--- config.mk ---
export PLATFORM = asap7
export DESIGN_NAME = serial_adder_n
export DESIGN_NICKNAME = d
export VERILOG_FILES = /design/src/rtl/serial_adder_n.sv
export SDC_FILE = /design/constraint.sdc
export NUM_CORES = 1
export LEC_CHECK = 0
export BUFFER_PORTS_ARGS = -buffer_cell BUFx2_ASAP7_75t_R
export CAP_MARGIN = 30
export CORE_ASPECT_RATIO = 0.6
export CORE_MARGIN = 3
export CORE_UTILIZATION = 40
export CORNER = TC
export DETAILED_ROUTE_END_ITERATION = 8
export GPL_TIMING_DRIVEN = 0
export SYNTH_ARGS = -nofsm -noshare
export SYNTH_HDL_FRONTEND = slang
export SYNTH_SLANG_ARGS = --single-unit
--- constraint.sdc ---
# times in ps, capacitances in fF
create_clock -name clk -period 412 [get_ports clk]
set_input_delay 61.8 -clock clk [delete_from_list [all_inputs] [get_ports clk]]
set_output_delay 61.8 -clock clk [all_outputs]
set_load 1 [all_outputs]
--- src/rtl/serial_adder_n.sv ---
// serial_adder_n: WIDTH-bit adder computed DIGIT bits per clock through a single
// DIGIT-bit slice with a registered carry. Define SERIAL_ADD_OVF_EN to add the ovf output.
module serial_adder_n #(
  parameter int WIDTH = 8,
  parameter int DIGIT = 1
) (
  input  logic             clk,
  input  logic             rst,
  input  logic             start,
  input  logic [WIDTH-1:0] A,
  input  logic [WIDTH-1:0] B,
  input  logic             Cin,
  output logic [WIDTH-1:0] sum,
  output logic             Cout,
`ifdef SERIAL_ADD_OVF_EN
  output logic             ovf,
`endif
  output logic             busy,
  output logic             done
);

  // state | meaning
  // IDLE  | waiting for start; result registers hold the last result
  // RUN   | one digit per cycle through the slice
  // DONE  | one-cycle result pulse; start here chains the next operation
  localparam logic [1:0] S_IDLE = 2'd0;
  localparam logic [1:0] S_RUN  = 2'd1;
  localparam logic [1:0] S_DONE = 2'd2;

  localparam int STEPS = WIDTH / DIGIT;
  localparam int CW    = (STEPS > 1) ? $clog2(STEPS) : 1;

  if ((WIDTH < 2) || (DIGIT < 1) || ((WIDTH % DIGIT) != 0)) begin : g_bad_params
    $error("serial_adder_n: WIDTH must be >= 2 and divisible by DIGIT");
  end

  logic [1:0]       state;
  logic [WIDTH-1:0] a_sh;
  logic [WIDTH-1:0] b_sh;
  logic [WIDTH-1:0] acc;
  logic             carry;
  logic [CW-1:0]    cnt;

  logic [DIGIT-1:0] dsum;
  logic             dcarry;
  logic [WIDTH-1:0] acc_next;
  logic             last;

  always_comb begin
    {dcarry, dsum} = {1'b0, a_sh[DIGIT-1:0]} + {1'b0, b_sh[DIGIT-1:0]}
                   + (DIGIT+1)'(carry);
    // partial sums enter at the top so the finished word is LSB-aligned
    acc_next = (acc >> DIGIT) | (WIDTH'(dsum) << (WIDTH - DIGIT));
    last = (cnt == CW'(STEPS - 1));
  end

`ifdef SERIAL_ADD_OVF_EN
  logic ovf_next;
  // carry into the MSB recovered from the top bit of the final digit
  assign ovf_next = a_sh[DIGIT-1] ^ b_sh[DIGIT-1] ^ dsum[DIGIT-1] ^ dcarry;
`endif

  always_ff @(posedge clk or posedge rst) begin
    if (rst) begin
      state <= S_IDLE;
      a_sh  <= '0;
      b_sh  <= '0;
      acc   <= '0;
      carry <= 1'b0;
      cnt   <= '0;
      sum   <= '0;
      Cout  <= 1'b0;
`ifdef SERIAL_ADD_OVF_EN
      ovf   <= 1'b0;
`endif
    end else begin
      case (state)
        S_IDLE, S_DONE: begin
          if (start) begin
            a_sh  <= A;
            b_sh  <= B;
            carry <= Cin;
            cnt   <= '0;
            state <= S_RUN;
          end else begin
            state <= S_IDLE;
          end
        end
        S_RUN: begin
          a_sh  <= a_sh >> DIGIT;
          b_sh  <= b_sh >> DIGIT;
          acc   <= acc_next;
          carry <= dcarry;
          cnt   <= cnt + CW'(1);
          if (last) begin
            sum   <= acc_next;
            Cout  <= dcarry;
`ifdef SERIAL_ADD_OVF_EN
            ovf   <= ovf_next;
`endif
            state <= S_DONE;
          end
        end
        default: state <= S_IDLE;
      endcase
    end
  end

  assign busy = (state == S_RUN);
  assign done = (state == S_DONE);

endmodule
==> out/qor.yml, run 1 <==
floorplan:
  die_h_um: 12.34
  initial_core_util_pct: 42.82
  die_w_um: 16.56
  row_count: 22
  die_area_um2: 204.4
  io_pins: 31
  fp.coreArea_um2: 62.55
power_and_ir_drop:
  swShare_pct: 37.22
  powerDensity_mw_per_mm2: 16000
  netSwitchingPower_mw: 0.1967
  power_frac_comb_pct: 45.7
  p_clk_share_pct: 12.7
  seqPwrFrac_pct: 41.6
  finalPower_mw: 0.5285
  intPower_mw: 0.3318
  power_leakage_nw: 20.09
  peakVddDrop_v: 0.007014
routing:
  wl_um: 533
  avgViaCountPerCell: 6.360
  dr.pass1.iters: 3
  wire_per_inst_um: 1.864
  drc: 0
  initialDrtViolationCount: 69
  vias: 1819
  antenna_left: 0
synthesis:
  syn_area_um2: 26.78
  ys.flop_type: "DFFASRHQNx1"
  synth_commonest_cells: "38 x DFFASRHQNx1, 33 x INVx1, 23 x AND3x1, 16 x AOI21x1, 9 x AND4x1"
  synth_top_area_share_pct: 53.78
  yosysMostFrequentCell: "DFFASRHQNx1"
  ys_top_cells_by_area: "DFFASRHQNx1 54%, AND3x1 7.5%, AOI21x1 7.0%"
  yosysSeqAreaShare_pct: 53.78
  yosysWarnings: 1
  yosysTopAreaCell: "DFFASRHQNx1"
  yosysUniqueCellTypes: 27
  synth_cells: 166
  ys_seq_elements: 38
  async_flop_share_pct: 100.0
  avgSynthCellArea_um2: 0.1613
clock_network:
  clk_pin_slew_worst_paths_ps: 34
  cts_setup_buffers: 0
  cts_hold_buffers: 0
  htree_levels: 2
  clock_tree.buffer_depth: 2
  cts_buffers: 5
  cts_tree: "built"
  cts.repair.resized: 0
  cts.sinks: 38
  clk_latency_ps: 52
  clock-root-buffer: "BUFx2"
timing:
  rsz0062_at_grt: "no"
  final-hold-violation-count: 0
  worst_slew_pin_slew_ps: 84.22
  slew_violations: 0
  max_freq_mhz: 3179
  max-slew-margin-rel_pct: 73.68
  period_needed_ps: 314.6
  setup-tns-final_ps: 0
  fin_skew_ps: 4.685
  post-route-period-util_pct: 76.35
  setup_viol: 0
global_route:
  grt_overflow: 0
  gr-max-usage-layer: "M2"
  grt_util_m2_pct: 7.445
  grt_start_max_net_pins: 17
  grtUsagem3_pct: 5.585
  grt_usage_pct: 3.228
  grt_pass1_wl_um: 848
  grt_pass1_vias: 1724
  use_m4_pct: 1.685
placement:
  io_buffers: 29
  hpwl_um: 426.1
  gp_congestion: 0.5182
cells_and_area:
  syn_to_final_growth_pct: 23.30
  diodes: 0
  drive_gt1_share_pct: 28.51
  final_nets: 262
setup_path:
  startpoint_type: "flip-flop"
  cp_slowest_stage_delay_ps: 86
  cp.required_ps: 350
  cp_common_cell: "INVx4"
  path_cells: "INVx4 > NAND2x2 > INVx4 > BUFx6f > BUFx2"
  cp.arrival_ps: 253
  crit_type: "flip-flop to output pin"
  cp-end-kind: "output pin"
  r2r-start: "state[0]"
  cp_max_fo: 10
  cp_slowest_cell: "DFFASRHQNx1"
  crit_start: "state[0]"
run:
  cap_violations: 0
run_status:
  status: "finished, final reports clean"
min_path:
  worstHoldPathType: "input port to async pin"
==> through the flow <==
step	cells	utilization [%]	hold slack [ps]	instance area, um^2	setup WS, ps
detailed placement	278	51.49	58.37	32.21	159.7
finish	286	52.80	17.46	33.02	97.42
CTS	286	52.80	17.40	33.02	95.33
global route	286	52.80	17.41	33.02	82.44
global placement	276	50.84	57.67	31.80	159.5
floorplan	203	-	55.22	28.40	188.5
==> kinds of logic (layout without fill, tap and decap cells) <==
family / count (synthesis) / after routing / share of synthesized area [%]
buf+inv: 47 / 86 / 10.40
fa+ha+maj: 1 / 1 / 0.7621
simple gates: 38 / 38 / 13.50
compound gates: 41 / 41 / 21.39
flops: 38 / 38 / 53.78
other cells: 1 / 38 / 0.1633
==> registers in the layout, summed over array words and instances, names as in the netlist <==
signal  count
a_sh        8
Cout        1
acc         7
state       2
sum         8
b_sh        8
carry       1
cnt         3
==> metal layers <==
metal / routed length (um) / vias to the layer above
M7: 0 / -
M5: 28 / 0
M2: 222 / 1022
M6: 0 / 0
M4: 57 / 24
M1: - / 684
M3: 224 / 89
==> critical path: cells and delay by family (launching register included) <==
kind,cells,cell delay (ps)
DFF,1,86
and+or+nand+nor,1,33
buffers and inverters,4,79
==> worst paths after layout <==
path                       endpoint  cells after the start  slack, ps
min in group clk            b_sh[7]                      2         30
setup / recovery               busy                      5         97
hold / removal              b_sh[2]                      2         17
max in group asynchronous   a_sh[4]                      4        293
hold reg to reg              sum[5]                      1         56
setup reg to reg             sum[1]                      4        180
==> area by class of cell <==
type | instances | area (um^2)
clock buffer | 8 | 0.8165
tap | 44 | 1.283
sequential | 38 | 14.41
timing repair buffer | 31 | 2.522
tie | 38 | 1.662
multi-input combinational | 80 | 9.550
buffer | 12 | 1.166
fill | 365 | 29.52
inverter | 35 | 1.618
==> cells in the final DEF (no fill, tap or decap) <==
cell	n
BUFx2	41
DFFASRHQNx1	38
TIEHIx1	38
INVx1	33
AND3x1	23
AOI21x1	16
AND4x1	9
AO221x2	8
AO221x1	7
BUFx6f	3
BUFx10	3
BUFx3	2
INVx4	2
AO31x2	2
OA31x2	2
AO32x1	2
NAND2x1	1
OA21x2	1
BUFx4f	1
AO21x1	1
OR5x1	1
NOR3x1	1
NAND2x2	1
OA211x2	1
NOR2x1	1
OAI21x1	1
AND2x2	1
FAx1	1
BUFx8	1
==> power by group through the flow <==
| stage | clock network, mW | registers [mW] | logic (mW) |
|---|---|---|---|
| finish | 0.0673 | 0.220 | 0.241 |
| global route | 0.0713 | 0.223 | 0.258 |
| CTS | 0.0683 | 0.220 | 0.244 |
| detailed placement | 0 | 0.224 | 0.244 |
| global placement | 0 | 0.224 | 0.241 |
| floorplan | 0 | 0.219 | 0.200 |
No activity file was read; power rests on OpenSTA's default activity.
==> run 2, diff against run 1 <==
--- a/config.mk
+++ b/config.mk
@@ -5,6 +5,7 @@
 export SDC_FILE = /design/constraint.sdc
 export NUM_CORES = 1
 export LEC_CHECK = 0
+export ABC_AREA = 1
 export BUFFER_PORTS_ARGS = -buffer_cell BUFx2_ASAP7_75t_R
 export CAP_MARGIN = 30
 export CORE_ASPECT_RATIO = 0.6
==> constraint.sdc (replaced) <==
# times in ps, capacitances in fF
create_clock -name clk -period 325 [get_ports clk]
set_input_delay 48.75 -clock clk [delete_from_list [all_inputs] [get_ports clk]]
set_output_delay 48.75 -clock clk [all_outputs]
set_load 1 [all_outputs]
==> run 2 against run 1 <==
Net effect:
- routed wire length is 2.4% higher
- sequential share of layout area fell by 3.4 points
- synthesized cell count increased by 19%
- flip-flop and latch count unchanged
- total power increased by 37%
- via count is 0.66% lower
- setup slack got worse by 76 ps
- critical path type unchanged
- largest cell class unchanged
==> out/qor.yml, run 2 <==
timing:
  final-hold-violation-count: 0  # unchanged
  rsz0062_at_grt: "no"
  slew_violations: 0  # unchanged
  max-slew-margin-rel_pct: 59.73  # -14 points
  worst_slew_pin_slew_ps: 128.9  # +44.64 ps
  post-route-period-util_pct: 93.39
  fin_ws_ps: 21.47  # -75.95 ps
  max_freq_mhz: 3295
  setup-tns-final_ps: 0  # unchanged
  setup_viol: 0  # unchanged
  fin_skew_ps: 3.721  # -0.9641 ps
  period_needed_ps: 303.5
placement:
  dpl_worst_slack_ps: 70.69  # -89.01 ps
  io_buffers: 30  # +3.4%
  gp_congestion: 0.5221  # +0.75%
  hpwl_um: 427.4  # +0.31%
synthesis:
  async_flop_share_pct: 100.0  # unchanged
  yosysUniqueCellTypes: 22  # -19%
  synth_top_area_share_pct: 49.08  # -4.7 points
  synth_cells: 198  # +19%
  yosysSeqAreaShare_pct: 49.08  # -4.7 points
  ys_seq_elements: 38  # unchanged
  yosysWarnings: 1  # unchanged
  yosysMostFrequentCell: "NAND2x1"
  ys.flop_type: "DFFASRHQNx1"
  synth_commonest_cells: "41 x NAND2x1, 40 x INVx1, 38 x DFFASRHQNx1, 15 x AOI22x1, 11 x NOR2x1"
  ys_top_cells_by_area: "DFFASRHQNx1 49%, NAND2x1 12%, AOI22x1 7.5%"
  avgSynthCellArea_um2: 0.1482  # -8.1%
  syn_area_um2: 29.35  # +9.6%
  yosysTopAreaCell: "DFFASRHQNx1"
routing:
  drc: 0  # unchanged
  avgViaCountPerCell: 5.629  # -11%
  dr.pass1.iters: 4  # +1
  wl_um: 546  # +2.4%
  wl_m3_um: 210  # -6.3%
  vias: 1807  # -0.66%
  wl_m2_um: 250  # +13%
  antenna_left: 0  # unchanged
  initialDrtViolationCount: 30  # -57%
  wire_per_inst_um: 1.701  # -8.7%
  wl_m4_um: 63  # +11%
setup_path:
  rrSetupSlack_ps: 72  # -108 ps
  r2r-start: "state[0]"
  cp-end-kind: "output pin"
  r2r_end: "carry"
  startpoint_type: "flip-flop"
  cp_max_fo: 10  # unchanged
  cp.arrival_ps: 255  # +2 ps
  crit_type: "flip-flop to output pin"
  reg2reg_depth: 6  # +2
  cp.required_ps: 276  # -74 ps
min_path:
  holdPathEnd: "b_sh[4]"
  worstHoldPathType: "input port to flip-flop"
  worstHoldStart: "B[4]"
  min_path_cells: 3
power_and_ir_drop:
  powerDensity_mw_per_mm2: 20190  # +26%
  power_leakage_nw: 21.33  # +6.2%
  peakVddDrop_v: 0.009357  # +33%
cells_and_area:
  mostFrequentLayoutCell: "NAND2x1"
  drive_gt1_share_pct: 21.82  # -6.7 points
  final_cell_mix: "41 x NAND2x1, 40 x INVx1, 38 x DFFASRHQNx1, 38 x TIEHIx1, 34 x BUFx2"
  largest_registers: "a_sh: 8 flops, b_sh: 8 flops, sum: 8 flops"
  final_nets: 295  # +13%
  syn_to_final_growth_pct: 22.01
  diodes: 0  # unchanged
clock_network:
  cts_buffers: 5  # unchanged
  cts_setup_buffers: 0  # unchanged
  clock-root-buffer: "BUFx4"
  clk_latency_ps: 56  # +3 ps
  clock_tree.buffer_depth: 2  # unchanged
  cts_hold_buffers: 0  # unchanged
  htree_levels: 2  # unchanged
  cts.repair.resized: 0  # unchanged
  cts_tree: "built"
  clk_pin_slew_worst_paths_ps: 23  # -11 ps
  cts.sinks: 38  # unchanged
global_route:
  grt_pass1_vias: 1670  # -3.1%
  grt_start_max_net_pins: 17  # unchanged
  grt_usage_pct: 3.214  # -0.014 points
  grt_pass1_wl_um: 872  # +2.8%
  grt_overflow: 0  # unchanged
floorplan:
  die_w_um: 17.06  # +3.0%
  fp.coreArea_um2: 68.41  # +9.4%
  io_pins: 31  # unchanged
  initial_core_util_pct: 42.90  # +0.084 points
  die_h_um: 12.64  # +2.4%
  die_area_um2: 215.5  # +5.5%
  row_count: 23  # +4.5%
run:
  cap_violations: 0  # unchanged
run_status:
  status: "finished, final reports clean"
[run 2: cell count changes in the layout (fill, tap and decap cells not counted), sizes merged, moves of 12 or more]
cell | before | now
AOI21 | 16 | 1
AOI22 | 0 | 15
NOR2 | 1 | 13
AND3 | 23 | 0
AO221 | 15 | 0
NAND2 | 2 | 46
[run 2: worst max-delay path by stage]
stage / from / endpoint / cells after the start
2_1_floorplan: state[0] / b_sh[0] / 6
3_3_place_gp: state[0] / b_sh[2] / 6
3_5_place_dp: state[0] / carry / 6
4_1_cts: state[1] / busy / 4
5_1_grt: state[1] / busy / 4
6_report: state[1] / busy / 4
[run 2: power breakdown]
part           leakage (nW)  internal (mW)  total, mW  switching, mW
Clock                  1.21         0.0539     0.0989         0.0450
Sequential             6.24          0.215      0.241         0.0258
Combinational          13.9          0.139      0.384          0.245
[run 2: layout make-up]
cell class	count	area (um^2)
multi-input combinational	108	12.20
timing repair buffer	32	2.537
sequential	38	14.41
inverter	42	1.895
buffer	9	0.8019
tie	38	1.662
clock buffer	8	0.9623
fill	384	32.60
tap	46	1.341
[run 2: worst max-delay path, cell delays in order, from the launching register on]
cell and delay [ps]:
DFFASRHQNx1 79, INVx2 19, NOR2x2 28, BUFx3 43, BUFx2 28
[run 2: per-stage QoR]
stage / utilization (%) / hold slack, ps / instance area (um^2) / cells / power [mW]
after floorplan: - / 51.94 / 30.97 / 235 / 0.5715
after global placement: 50.43 / 56.43 / 34.50 / 311 / 0.6287
after detailed placement: 50.94 / 57.14 / 34.85 / 313 / 0.6324
after CTS: 52.34 / 6.408 / 35.81 / 321 / 0.7299
after global routing: 52.34 / 5.513 / 35.81 / 321 / 0.7566
final: 52.34 / 7.709 / 35.81 / 321 / 0.7230
[run 2: cell families after synthesis]
logic type	share of synthesized area, %
buffers and inverters	9.190
XOR/XNOR	0.5464
adder cells (fa/ha/maj)	0.6955
AO/OA/AOI/OAI	15.35
AND/OR/NAND/NOR	24.99
other	0.1490
flip-flops	49.08
[run 2: layer usage]
layer / share of wire (%) / GRT usage [%] / vias to the layer above
M7: 0 / 0 / -
M6: 0 / 0 / 0
M5: 3.8 / 1.044 / 0
M4: 12 / 2.128 / 19
M3: 38 / 4.701 / 70
M2: 46 / 8.122 / 1000
M1: - / - / 718
==> run 3, diff against run 2 <==
--- a/config.mk
+++ b/config.mk
@@ -12,8 +12,11 @@
 export CORE_MARGIN = 3
 export CORE_UTILIZATION = 40
 export CORNER = TC
+export CTS_BUF_LIST = BUFx16f_ASAP7_75t_R
+export CTS_CLUSTER_DIAMETER = 30
 export DETAILED_ROUTE_END_ITERATION = 8
 export GPL_TIMING_DRIVEN = 0
+export PLACE_DENSITY_LB_ADDON = 0.08
 export SYNTH_ARGS = -nofsm -noshare
 export SYNTH_HDL_FRONTEND = slang
 export SYNTH_SLANG_ARGS = --single-unit
==> run 3 against run 2 <==
Net effect:
- first-iteration DRC count down 17%
- non-clock buffer count rose by 1
- total power grew 9.4%
- routed wire length shrank 1.1%
- final area increased by 2.6%
- largest cell class unchanged
- sequential share of layout area down 1.0 points
- flip-flop and latch count unchanged
- global-route usage about the same
- clock power increased by 69%
- critical endpoint unchanged
==> out/qor.yml, run 3 (same netlist as run 2, synthesis figures left out) <==
run_status:
  status: "finished, final reports clean"
power_and_ir_drop:
  seqPwrFrac_pct: 30.6  # -2.7 points
  p_clk_share_pct: 21.1  # +7.4 points
  peakVddDrop_v: 0.01063  # +14%
  power_leakage_nw: 22.96  # +7.6%
  intPower_mw: 0.4643  # +14%
  powerDensity_mw_per_mm2: 21540  # +6.7%
  power_frac_comb_pct: 48.3  # -4.8 points
  netSwitchingPower_mw: 0.3270  # +3.6%
  swShare_pct: 41.32  # -2.3 points
floorplan:
  row_count: 23  # unchanged
  die_h_um: 12.64  # unchanged
  initial_core_util_pct: 42.90  # unchanged
  io_pins: 31  # unchanged
  die_area_um2: 215.5  # unchanged
  fp.coreArea_um2: 68.41  # unchanged
  die_w_um: 17.06  # unchanged
cells_and_area:
  final_cell_mix: "41 x NAND2x1, 40 x INVx1, 38 x DFFASRHQNx1, 38 x TIEHIx1, 33 x BUFx2"
  diodes: 0  # unchanged
  finalNonFillerCells: 322  # +0.31%
  fin_area_um2: 36.73  # +2.6%
  syn_to_final_growth_pct: 25.13
  mostFrequentLayoutCell: "NAND2x1"
  drive_gt1_share_pct: 22.10  # +0.28 points
  final_nets: 296  # +0.34%
  largest_registers: "a_sh: 8 flops, b_sh: 8 flops, sum: 8 flops"
  nFillCells: 401  # +4.4%
timing:
  setup_viol: 0  # unchanged
  hold_ws_ps: 23.21  # +15.50 ps
  worst_slew_pin_slew_ps: 127.2  # -1.693 ps
  rsz0062_at_grt: "no"
  post-route-period-util_pct: 88.59  # -4.8 points
  fin_skew_ps: 2.073  # -1.648 ps
  max-slew-margin-rel_pct: 60.26  # +0.53 points
  setup-tns-final_ps: 0  # unchanged
  slew_violations: 0  # unchanged
  max_freq_mhz: 3473  # +5.4%
  final-hold-violation-count: 0  # unchanged
  period_needed_ps: 287.9  # -15.61 ps
global_route:
  grt_pass1_vias: 1639  # -1.9%
  grt_pass1_wl_um: 858  # -1.6%
  grt_usage_pct: 3.172  # -0.042 points
  grt_util_m2_pct: 7.530  # -0.59 points
  grt_overflow: 0  # unchanged
  gr-max-usage-layer: "M2"
  use_m4_pct: 1.926  # -0.20 points
  grt_start_max_net_pins: 14  # -3
  grtUsagem3_pct: 4.810  # +0.11 points
min_path:
  worstHoldPathType: "input port to async pin"
routing:
  drc: 0  # unchanged
  initialDrtViolationCount: 25  # -17%
  dr.pass1.iters: 4  # unchanged
  antenna_left: 0  # unchanged
  vias: 1798  # -0.50%
  wl_um: 540  # -1.1%
  wire_per_inst_um: 1.677  # -1.4%
  avgViaCountPerCell: 5.584  # -0.81%
clock_network:
  clk_latency_ps: 40  # -15 ps
  clock_tree.buffer_depth: 2  # unchanged
  htree_levels: 2  # unchanged
  cts_buffers: 5  # unchanged
  clk_pin_slew_worst_paths_ps: 10  # -13 ps
  cts.repair.resized: 0  # unchanged
  clock-root-buffer: "BUFx16f"
  cts_tree: "built"
  cts.sinks: 38  # unchanged
  cts_setup_buffers: 0  # unchanged
  cts_hold_buffers: 0  # unchanged
setup_path:
  cp.required_ps: 276  # about the same
  cp_max_fo: 10  # unchanged
  startpoint_type: "flip-flop"
  cp.arrival_ps: 239  # -16 ps
  crit_type: "flip-flop to output pin"
  cp-end-kind: "output pin"
placement:
  io_buffers: 30  # unchanged
  hpwl_um: 427.2  # about the same
  dpl_cell_area_um2: 34.93  # +0.25%
  gp_congestion: 0.5012  # -4.0%
  placedCellCount: 314  # +0.32%
run:
  cap_violations: 0  # unchanged
[run 3: cell count changes in the layout (fill, tap and decap cells not counted)]
cell,before,now
BUFx6f,2,4
BUFx16f,0,5
BUFx8,1,0
BUFx2,34,33
INVx2,1,3
BUFx10,2,0
INVx3,0,1
BUFx4,5,0
[run 3: through the flow]
stage          total power [mW]  utilization [%]  setup slack, ps
2_1_floorplan            0.5715                -            89.47
3_3_place_gp             0.6282            50.43            71.95
3_5_place_dp             0.6319            51.07            70.84
4_1_cts                  0.8007            53.69            34.33
5_1_grt                  0.8280            53.69            27.77
6_report                 0.7913            53.69            37.08
[run 3: area by class of cell]
type	count	area [um^2]	area share, %
Clock inverter	3	0.1895	0.5161
Sequential cell	38	14.41	39.22
Inverter	42	1.895	5.161
Tap cell	46	1.341	3.652
Multi-Input combinational cell	108	12.20	33.23
Timing Repair Buffer	33	2.624	7.146
Clock buffer	5	1.604	4.367
Tie cell	38	1.662	4.526
Buffer	9	0.8019	2.183
[run 3: final timing paths]
check                         start       to  slack, ps  cells after the start
max in group asynchronous       rst   sum[1]        217                      4
setup / recovery           state[1]     busy         37                      4
setup reg to reg           state[0]  b_sh[0]         69                      6
min in group clk               B[5]  b_sh[5]         27                      3
hold / removal                  rst  a_sh[4]         23                      2
hold reg to reg             b_sh[7]  b_sh[7]         56                      1
[run 3: metal layers]
layer	part of all wire, %	wire, um	vias to the layer above
M7	0	0	-
M6	0	0	0
M5	6.3	34	0
M4	9.8	53	24
M3	39	213	69
M2	44	239	985
M1	-	-	720
[run 3: power by group through the flow]
stage / Clock (mW) / Combinational (mW) / Sequential [mW]
after floorplan: 0 / 0.329 / 0.242
after global placement: 0 / 0.384 / 0.244
after detailed placement: 0 / 0.387 / 0.245
after CTS: 0.169 / 0.389 / 0.243
after global routing: 0.174 / 0.409 / 0.245
final: 0.167 / 0.382 / 0.242
[run 3: worst max-delay path, stage by stage (launching register included)]
cell         delay, ps
DFFASRHQNx1         75
INVx2               19
NOR2x2              28
BUFx3               44
BUFx2               28
